===== config.mk =====
export PLATFORM = ihp-sg13g2
export DESIGN_NAME = seq_code_lock
export DESIGN_NICKNAME = d
export VERILOG_FILES = /design/src/rtl/seq_code_lock.sv
export SDC_FILE = /design/constraint.sdc
export NUM_CORES = 1
export LEC_CHECK = 0
export BUFFER_PORTS_ARGS = -buffer_cell sg13g2_buf_2
export CORE_AREA = 20 20 108 111
export CTS_CLUSTER_SIZE = 4
export DETAILED_ROUTE_END_ITERATION = 8
export DIE_AREA = 0 0 128 131
export PLACE_DENSITY_LB_ADDON = 0.15
export SYNTH_ARGS = -nofsm -noshare
export SYNTH_HDL_FRONTEND = slang
export SYNTH_SLANG_ARGS = --single-unit

===== constraint.sdc =====
create_clock -name clk -period 1.8 [get_ports clk]
set_clock_uncertainty 0.1 [all_clocks]
set_input_delay 0.36 -clock clk [delete_from_list [all_inputs] [get_ports clk]]
set_output_delay 0.36 -clock clk [all_outputs]
set_load 0.005 [all_outputs]

===== src/rtl/seq_code_lock.sv =====
// Sequential code lock: multi-digit entry on select presses, with grant/deny
// reporting, consecutive-failure counting and a timed lockout.
module seq_code_lock #(
    parameter int                          DATA_W         = 4,
    parameter int                          SEQ_LEN        = 4,
    parameter logic [DATA_W*SEQ_LEN-1:0]   CODE           = 16'h5B18,
    parameter int                          MAX_FAILS      = 3,
    parameter int                          LOCKOUT_CYCLES = 1000
) (
    input  logic                           clk,
    input  logic                           reset_n,
    input  logic [DATA_W-1:0]              data,
    input  logic                           select,
    output logic [2:0]                     out,
    output logic [$clog2(SEQ_LEN+1)-1:0]   digit_cnt,
    output logic [3:0]                     fail_cnt
);

    localparam int CNT_W  = $clog2(SEQ_LEN + 1);
    localparam int CODE_W = DATA_W * SEQ_LEN;
    localparam int LK_W   = $clog2(LOCKOUT_CYCLES + 1);

    localparam logic [2:0] OUT_IDLE  = 3'b000;
    localparam logic [2:0] OUT_ENTER = 3'b001;
    localparam logic [2:0] OUT_GRANT = 3'b010;
    localparam logic [2:0] OUT_DENY  = 3'b100;
    localparam logic [2:0] OUT_LOCK  = 3'b110;

    typedef enum logic [2:0] {
        S_IDLE,
        S_ENTER,
        S_GRANT,
        S_DENY,
        S_LOCK
    } state_t;

    state_t             state_q, state_d;
    logic               s1_q, s2_q;
    logic               mism_q, mism_d;
    logic [CNT_W-1:0]   digit_cnt_q, digit_cnt_d;
    logic [3:0]         fail_cnt_q, fail_cnt_d;
    logic [LK_W-1:0]    lock_cnt_q, lock_cnt_d;
    logic [2:0]         out_q, out_d;

    logic               press;
    logic [CNT_W-1:0]   idx;
    logic [CODE_W-1:0]  code_sh;
    logic [DATA_W-1:0]  exp_digit;
    logic               miss;
    logic               mism_all;
    logic [CNT_W-1:0]   cnt_next;
    logic [4:0]         fail_inc;

    // Both stages idle high so reset release never looks like a falling edge.
    always_ff @(posedge clk or negedge reset_n) begin
        if (!reset_n) begin
            s1_q <= 1'b1;
            s2_q <= 1'b1;
        end else begin
            s1_q <= select;
            s2_q <= s1_q;
        end
    end

    assign press = s2_q & ~s1_q;

    // A press outside ENTER always starts a fresh entry at digit 0.
    assign idx       = (state_q == S_ENTER) ? digit_cnt_q : '0;
    assign code_sh   = CODE >> (DATA_W * (SEQ_LEN - 1 - int'(idx)));
    assign exp_digit = code_sh[DATA_W-1:0];
    assign miss      = (data != exp_digit);
    assign mism_all  = mism_q | miss;
    assign cnt_next  = digit_cnt_q + CNT_W'(1);
    assign fail_inc  = {1'b0, fail_cnt_q} + 5'd1;

    always_comb begin
        state_d     = state_q;
        mism_d      = mism_q;
        digit_cnt_d = digit_cnt_q;
        fail_cnt_d  = fail_cnt_q;
        lock_cnt_d  = lock_cnt_q;
        unique case (state_q)
            S_IDLE, S_GRANT, S_DENY: begin
                if (press) begin
                    mism_d      = miss;
                    digit_cnt_d = CNT_W'(1);
                    state_d     = S_ENTER;
                end
            end
            S_ENTER: begin
                if (press) begin
                    mism_d      = mism_all;
                    digit_cnt_d = cnt_next;
                    if (cnt_next == CNT_W'(SEQ_LEN)) begin
                        if (!mism_all) begin
                            state_d    = S_GRANT;
                            fail_cnt_d = 4'd0;
                        end else if (fail_inc < 5'(MAX_FAILS)) begin
                            state_d    = S_DENY;
                            fail_cnt_d = fail_inc[3:0];
                        end else begin
                            state_d    = S_LOCK;
                            fail_cnt_d = 4'(MAX_FAILS);
                            lock_cnt_d = LK_W'(LOCKOUT_CYCLES - 1);
                        end
                    end
                end
            end
            S_LOCK: begin
                if (lock_cnt_q == '0) begin
                    state_d     = S_IDLE;
                    fail_cnt_d  = 4'd0;
                    digit_cnt_d = '0;
                    mism_d      = 1'b0;
                end else begin
                    lock_cnt_d = lock_cnt_q - LK_W'(1);
                end
            end
            default: state_d = S_IDLE;
        endcase
    end

    always_comb begin
        out_d = OUT_IDLE;
        unique case (state_d)
            S_IDLE:  out_d = OUT_IDLE;
            S_ENTER: out_d = OUT_ENTER;
            S_GRANT: out_d = OUT_GRANT;
            S_DENY:  out_d = OUT_DENY;
            S_LOCK:  out_d = OUT_LOCK;
            default: out_d = OUT_IDLE;
        endcase
    end

    always_ff @(posedge clk or negedge reset_n) begin
        if (!reset_n) begin
            state_q     <= S_IDLE;
            mism_q      <= 1'b0;
            digit_cnt_q <= '0;
            fail_cnt_q  <= 4'd0;
            lock_cnt_q  <= '0;
            out_q       <= OUT_IDLE;
        end else begin
            state_q     <= state_d;
            mism_q      <= mism_d;
            digit_cnt_q <= digit_cnt_d;
            fail_cnt_q  <= fail_cnt_d;
            lock_cnt_q  <= lock_cnt_d;
            out_q       <= out_d;
        end
    end

    assign out       = out_q;
    assign digit_cnt = digit_cnt_q;
    assign fail_cnt  = fail_cnt_q;

endmodule


==> results.cfg, run 1 <==
[placement]
gp_congestion = 0.471
post_dp_cell_area_um2 = 2540
place_hpwl_um = 3400
placed_cells = 171
portBuffers = 14

[timing]
hold_ws_ns = 0.110
layout_min_cycle_time_ns = 1.68
fmax_mhz = 596
final.setup.tns_ns = 0
fin_crit_sh_pct = 93.2
hold_violations = 0
fanout_violations = 0
grt_setup_unrepaired = no
relSlewSlack_pct = 86.6
maxSlewViolCount = 0
setup_viol = 0
tightest_slew_ns = 0.335

[layout]
stdcell_count = 176
final_util_pct = 34.3
fillers = 495
fin_area_um2 = 2620
area_growth_pct = 9.49
layout-drive-gt1-share_pct = 13.1
n_antenna_cell = 0
nets = 185

[floorplan]
core_um2 = 7640
die_w_um = 128
rows = 23
io-pin-count = 17
dieHeight_um = 131
initial_utilization_pct = 31.3
die_area_um2 = 16800
tap_cells = 0

[logic_synthesis]
synth_common_cells = dfrbpq_1 (24), o21ai_1 (14), nor2_1 (12), inv_1 (11), nor3_1 (10)
netlist_area_um2 = 2390
netlist_instances = 152
synth_ff_type = dfrbpq_1
ys_top_cells_by_area = dfrbpq_1 (49%), o21ai_1 (5.3%), nor3_1 (3.8%)
avgSynthCellArea_um2 = 15.7
yosysSeqAreaShare_pct = 49.2
yosysWarnings = 1
synth_most_common_cell = dfrbpq_1
synth_top_area_cell = dfrbpq_1
ys_seq_elements = 24
synth_top_area_share_pct = 49.2
ys_types = 28

[clocking]
root_buffer = buf_4
cts.path.max_buffers = 2
cts.repair.resized = 0
clk_latency_ns = 0.20
cts.sinks = 24
clk_pin_slew_ns = 0.05
htree_levels = 2
cts_tree = built
ctsHoldBuffers = 0
cts_setup_buffers = 0
cts_made_buffers = 5

[flow_run]
cap_violations = 0

[drt]
avgViaCountPerCell = 6.66
dr_total_vias = 1172
drtAntennaViolNets = 0
drtIter0Drc = 80
wl_per_cell_um = 25.3
routed_wl_um = 4460
route.detailed.drc = 0
drtPass1Iterations = 4

[hold_path]
hold_class = reg2reg

[critical_path]
crit_chain = nand2b_2, nand2b_2, or4_1, a221oi_1, buf_1, or2_1, a22oi_1
critPathArrivalTime_ns = 1.65
start_kind = flop
crit_top_cell = nand2b_2
path_max_fanout = 7
slowest_delay_ns = 0.24
critical_path.slowest_cell = or4_1
cp.required_ns = 1.77
endpoint_kind = flop
crit_type = reg2reg

[global_route]
grt_pass1_wl_um = 7090
gr-total-overflow = 0
grt_pass1_vias = 1116
grt_usage_pct = 3.84
antenna_found_initial = 0
grt_max_degree = 9

[power_and_ir_drop]
powerDensity_nw_per_um2 = 558
vdd.ir_drop.worst_mv = 4.93
p_leak_nw = 326

[outcome]
status = completed
-- final timing paths --
check | slack, ns | cells after the start | endpoint | start
min | 0.11 | 0 | s2_q | s1_q
min reg2reg | 0.11 | 0 | s2_q | s1_q
min in group asynchronous | 0.30 | 1 | digit_cnt[0] | reset_n
max reg2reg | 0.12 | 7 | lock_cnt_q[9] | state_q[2]
max | 0.12 | 7 | lock_cnt_q[9] | state_q[2]
max in group asynchronous | 1.00 | 2 | lock_cnt_q[1] | reset_n
-- stage by stage --
stage                     worst slack [ns]  power (W)
after floorplan                      0.363    0.00113
after detailed placement             0.141    0.00125
after CTS                            0.121    0.00147
final                                0.122    0.00146
after global routing               0.00592    0.00153
after global placement               0.194    0.00125
-- logic make-up (layout without fill, tap and decap cells) --
kind of cell,after synthesis,after routing,share of synthesized area (%)
AO/OA/AOI/OAI,40,40,17.9
buffers and inverters,18,41,5.01
flip-flops,24,24,49.2
multiplexers,2,2,1.52
other,1,2,0.304
AND/OR/NAND/NOR,67,67,26.0
-- layout make-up --
class / count / area, um2 / area share (%)
timing repair buffer: 25 / 207 / 7.91
tie: 2 / 14.5 / 0.555
inverter: 11 / 59.9 / 2.29
sequential: 24 / 1180 / 44.9
clock buffer: 5 / 72.6 / 2.77
multi-input combinational: 109 / 1090 / 41.5
-- sequential cells by signal, summed over array words and instances, names as in the netlist --
signal,count
lock_cnt_q,10
out,3
digit_cnt,3
s1_q,1
s2_q,1
fail_cnt,2
state_q,3
mism_q,1
-- cells in the final DEF, fill, tap and decap left out --
cell | synthesis | final
nor4_2 | 1 | 1
buf_1 | 5 | 11
buf_2 | 1 | 14
nor3_2 | 1 | 1
dfrbpq_1 | 24 | 24
or2_1 | 4 | 4
nor2_1 | 12 | 12
buf_4 | 1 | 5
or4_1 | 1 | 1
nand3b_1 | 2 | 2
nor3_1 | 10 | 10
nor4_1 | 2 | 2
a221oi_1 | 6 | 6
nand4_1 | 1 | 1
a21o_1 | 6 | 6
inv_1 | 11 | 11
a22oi_1 | 6 | 6
nand2b_1 | 6 | 6
and2_1 | 7 | 7
and3_1 | 1 | 1
nand2b_2 | 2 | 2
tielo | 1 | 2
mux2_1 | 2 | 2
nand2_1 | 9 | 9
nor2b_1 | 6 | 6
nand3_1 | 2 | 2
a21oi_1 | 8 | 8
o21ai_1 | 14 | 14
-- layer usage --
layer | part of all wire (%) | vias to the layer above | wire [um] | GRT usage [%]
Metal4 | 1.9 | 0 | 85 | 0
Metal5 | 0 | - | 0 | 0
Metal3 | 44 | 20 | 1980 | 6.03
Metal2 | 54 | 554 | 2390 | 9.72
Metal1 | - | 598 | - | -
-- power breakdown --
group          total [W]  internal [W]  switching, W
registers       0.000930      0.000851     0.0000789
clock network   0.000222      0.000103      0.000119
logic           0.000307      0.000155      0.000152
-- worst max-delay path: cells and delay by family, from the launching register on --
kind	cells	cell delay [ns]
AOI/OAI and AO/OA	2	0.30
buffers and inverters	1	0.19
DFF	1	0.23
and+or+nand+nor	4	0.75
Note: power is estimated with default switching activity, not from simulation.
==> run 2: changes to the inputs <==
CELL_PAD_IN_SITES_DETAIL_PLACEMENT = 1   (was default)
CELL_PAD_IN_SITES_GLOBAL_PLACEMENT = 2   (was default)
==> run 2 against run 1 <==
Compared with the run above:
- non-clock buffer count rose by 2
- global-route usage up 0.30 points
- setup slack improved by 0.074 ns
- first-iteration DRC count is 44% lower
- register-to-register slack better by 0.07 ns
- largest power group unchanged
==> results.cfg, run 2 (synthesis results as in run 1) <==
[outcome]
status = completed

[layout]
largest_reg_flops = 10
layout_common_cells = dfrbpq_1 (24), buf_2 (15), o21ai_1 (14)
regMostFlops = lock_cnt_q
stdcell_count = 178
layout-drive-gt1-share_pct = 13.5
area_growth_pct = 10.2
nets = 187
fillers = 551
final_util_pct = 34.5
final_common_cell = dfrbpq_1
n_antenna_cell = 0

[critical_path]
critPathArrivalTime_ns = 1.57
crit_chain = nand2b_2, nand2b_2, or4_1, a221oi_1, buf_1, or2_1, a221oi_1
cp.required_ns = 1.77
crit_type = reg2reg
slowest_delay_ns = 0.24
endpoint_kind = flop
start_kind = flop
path_max_fanout = 7
critical_path.slowest_cell = or4_1

[floorplan]
die_w_um = 128
io-pin-count = 17
dieHeight_um = 131
tap_cells = 0
rows = 23
initial_utilization_pct = 31.3
core_um2 = 7640
die_area_um2 = 16800

[power_and_ir_drop]
powerDensity_nw_per_um2 = 556
p_leak_nw = 310
power_w = 0.00146
vdd.ir_drop.worst_mv = 3.35

[timing]
hold_violations = 0
setup_viol = 0
relSlewSlack_pct = 88.2
maxSlewViolCount = 0
grt_setup_unrepaired = no
fanout_violations = 0
layout_min_cycle_time_ns = 1.60
fin_crit_sh_pct = 89.1
tightest_slew_ns = 0.297
final.setup.tns_ns = 0
fmax_mhz = 624

[global_route]
antenna_found_initial = 0
grt_pass1_wl_um = 7890
grt_pass1_vias = 1282
grt_max_degree = 9
grt_usage_pct = 4.15
gr-total-overflow = 0

[drt]
dr_total_vias = 1155
drtAntennaViolNets = 0
drtIter0Drc = 45
wl_per_cell_um = 26.8
avgViaCountPerCell = 6.49
routed_wl_um = 4780
route.detailed.drc = 0
drtPass1Iterations = 4

[clocking]
clk_latency_ns = 0.19
ctsHoldBuffers = 0
cts_setup_buffers = 0
cts.sinks = 24
cts.repair.resized = 0
clk_pin_slew_ns = 0.05
htree_levels = 2
cts.path.max_buffers = 2
cts_tree = built
root_buffer = buf_4
cts_made_buffers = 5

[flow_run]
cap_violations = 0

[placement]
gp_congestion = 0.473
place_hpwl_um = 3680
placed_cells = 173
portBuffers = 14

[hold_path]
hold_class = reg2reg
run 2: cell count changes in the layout (fill, tap and decap cells not counted):
cell and change:
buf_2 +1, buf_1 +1
run 2: cell type report:
type                       instances  area, um2  share of cell area, %
timing repair buffer              27        223                   8.48
tie                                2       14.5                  0.551
clock buffer                       5       72.6                   2.76
sequential                        24       1180                   44.7
multi-input combinational        109       1090                   41.3
inverter                          11       59.9                   2.27
run 2: per-stage QoR:
| step | cell area, um2 | hold slack [ns] | worst slack (ns) |
|---|---|---|---|
| 2_1_floorplan | 2400 | 0.0933 | 0.363 |
| 3_3_place_gp | 2560 | 0.100 | 0.172 |
| 3_5_place_dp | 2560 | 0.104 | 0.155 |
| 4_1_cts | 2630 | 0.117 | 0.168 |
| 5_1_grt | 2630 | 0.130 | 0.0837 |
| 6_report | 2630 | 0.116 | 0.196 |
run 2: per-layer routing:
metal	wire (um)	part of all wire (%)	track usage [%]	vias up
Metal1	-	-	-	606
Metal2	2550	53	9.80	533
Metal4	70	1.5	0.137	0
Metal5	0	0	0	-
Metal3	2150	45	6.94	16
run 2: final timing paths:
kind,startpoint,to,slack (ns),cells past startpoint
min in group asynchronous,reset_n,lock_cnt_q[0],0.27,1
setup / recovery,state_q[2],lock_cnt_q[5],0.20,7
setup reg to reg,state_q[2],lock_cnt_q[5],0.20,7
hold reg to reg,s1_q,s2_q,0.12,0
max in group asynchronous,reset_n,fail_cnt[0],1.03,2
hold / removal,s1_q,s2_q,0.12,0
run 2: worst max-delay path, delay by kind of cell (launching register included):
family / cells / cell delay (ns)
flip-flops: 1 / 0.18
buffers and inverters: 1 / 0.18
AO/OA/AOI/OAI: 2 / 0.29
AND/OR/NAND/NOR: 4 / 0.72
run 2: power by group:
part	total (W)	switching, W	internal [W]
clock	0.000220	0.000118	0.000103
combinational	0.000311	0.000154	0.000157
sequential	0.000932	0.0000808	0.000851
==> run 3: changes to the inputs <==
clock period = 1.4 ns   (was 1.8 ns; I/O delays follow)
==> run 3 against run 2 <==
Compared with the run above:
- the flow now finishes with violations (negative setup slack)
- global-route usage up 0.35 points
- combinational power rose by 82%
- total power rose by 41%
- clock power increased by 44%
- setup slack got worse by 0.27 ns
- cell count up 19%
- via count up 12%
- hold slack worse by 0.027 ns
- clock-buffer cell count grew 3
- largest cell class unchanged
==> results.cfg, run 3 (synthesis results as in run 1) <==
[hold_path]
whs_path_depth = 2
hold_start = select
whs_endpoint = s1_q
hold_class = in2reg

[drt]
route.detailed.drc = 0
drtPass1Iterations = 4
wl_metal3_um = 2200
dr_total_vias = 1297
routed_wl_um = 5320
wl_per_cell_um = 25.2
route.metal4.wl_um = 58
metal2_length_um = 3060
avgViaCountPerCell = 6.15
drtAntennaViolNets = 0
drtIter0Drc = 46

[layout]
layout-drive-gt1-share_pct = 19.0
nets = 217
layout_common_cells = buf_1 (34), buf_2 (23), dfrbpq_1 (21)
area_growth_pct = 22.6
n_antenna_cell = 0
fin_area_um2 = 2930
largest_reg_flops = 10
final_common_cell = buf_1
final_util_pct = 38.3
regMostFlops = lock_cnt_q
stdcell_count = 211

[power_and_ir_drop]
power_w = 0.00206
vdd.ir_drop.worst_mv = 5.81
seq_power_share_pct = 57.2
powerDensity_nw_per_um2 = 704
p_leak_nw = 289
p_sw_share_pct = 24.8
p_int_w = 0.00155
power_frac_comb_pct = 27.5
clkPwrFrac_pct = 15.3
switchingPower_w = 0.000511

[global_route]
grt_usage_pct = 4.49
gr-total-overflow = 0
use_metal4_pct = 0
grt_max_degree = 9
grt_pass1_wl_um = 8470
antenna_found_initial = 0
metal2_usage_pct = 11.7
grt_pass1_vias = 1347
globalRoutemetal3Util_pct = 6.81
top_usage_layer = Metal2

[timing]
relSlewSlack_pct = 89.3
maxSlewViolCount = 0
fmax_mhz = 678
hold_ws_ns = 0.0893
layout_min_cycle_time_ns = 1.48
fanout_violations = 0
fin_crit_sh_pct = 105
setup_viol = 15
hold_violations = 0
tightest_slew_ns = 0.269
grt_setup_unrepaired = yes
finalWorstSetupSlack_ns = -0.0751

[floorplan]
tap_cells = 0
io-pin-count = 17
dieHeight_um = 131
initial_utilization_pct = 31.3
die_area_um2 = 16800
rows = 23
core_um2 = 7640
die_w_um = 128

[critical_path]
cp.required_ns = 1.38
path_max_fanout = 5
critPathArrivalTime_ns = 1.46
reg2reg_to = out[1]
worst-r2r-cell-count = 9
start_kind = flop
crit_type = reg2reg
endpoint_kind = flop
r2r_start = state_q[2]
worst-r2r-setup-slack_ns = -0.08
startpoint = state_q[2]

[clocking]
ctsHoldBuffers = 0
cts.path.max_buffers = 2
root_buffer = buf_4
cts_tree = built
cts_made_buffers = 5
clk_latency_ns = 0.20
clk_pin_slew_ns = 0.05
cts.sinks = 24
htree_levels = 2

[placement]
placed_cells = 193
gp_congestion = 0.462
portBuffers = 14
post_dp_cell_area_um2 = 2730
place_hpwl_um = 4120

[flow_run]
cap_violations = 0

[outcome]
status = complete, but fails checks
failed_checks = negative setup slack
-- run 3: worst max-delay path, stage by stage (launching register included) --
cell	delay, ns
dfrbpq_2	0.19
nand2b_2	0.10
nand2b_2	0.11
buf_1	0.07
or4_1	0.21
a221oi_1	0.14
buf_2	0.12
buf_2	0.10
a21o_1	0.11
a21o_1	0.10
-- run 3: cell type report --
class | instances | area (um2)
Tie cell | 2 | 14.5
Clock buffer | 8 | 94.3
Inverter | 11 | 59.9
Timing Repair Buffer | 57 | 486
Sequential cell | 24 | 1180
Multi-Input combinational cell | 109 | 1090
Fill cell | 555 | 4710
-- run 3: repair_timing --
item                       in CTS  in global routing
resized for setup               7                  3
pin swaps                       5                  5
setup buffers                   8                  3
setup endpoints to repair      15                 18
-- run 3: worst max-delay path by stage --
stage,end,cells past startpoint
after floorplan,lock_cnt_q[0],7
after CTS,out[1],8
after global routing,lock_cnt_q[0],10
after detailed placement,out[2],8
after global placement,lock_cnt_q[5],8
final,out[1],9
-- run 3: metal layers --
metal | share of wire (%) | vias up
Metal2 | 58 | 613
Metal1 | - | 668
Metal5 | 0 | -
Metal3 | 41 | 16
Metal4 | 1.1 | 0
-- run 3: stage by stage --
| stage | TNS [ns] | setup WS, ns |
|---|---|---|
| 2_1_floorplan | 0 | 0.00226 |
| 3_3_place_gp | -0.839 | -0.0845 |
| 3_5_place_dp | -1.03 | -0.0987 |
| 4_1_cts | -0.0259 | -0.0149 |
| 5_1_grt | -2.08 | -0.154 |
| 6_report | -0.592 | -0.0751 |
-- run 3: power by group through the flow --
stage | Combinational [W] | Sequential [W] | Clock [W]
finish | 0.000566 | 0.00118 | 0.000316
global route | 0.000629 | 0.00120 | 0.000355
CTS | 0.000560 | 0.00118 | 0.000327
detailed placement | 0.000512 | 0.00119 | 0
global placement | 0.000498 | 0.00118 | 0
floorplan | 0.000264 | 0.00119 | 0
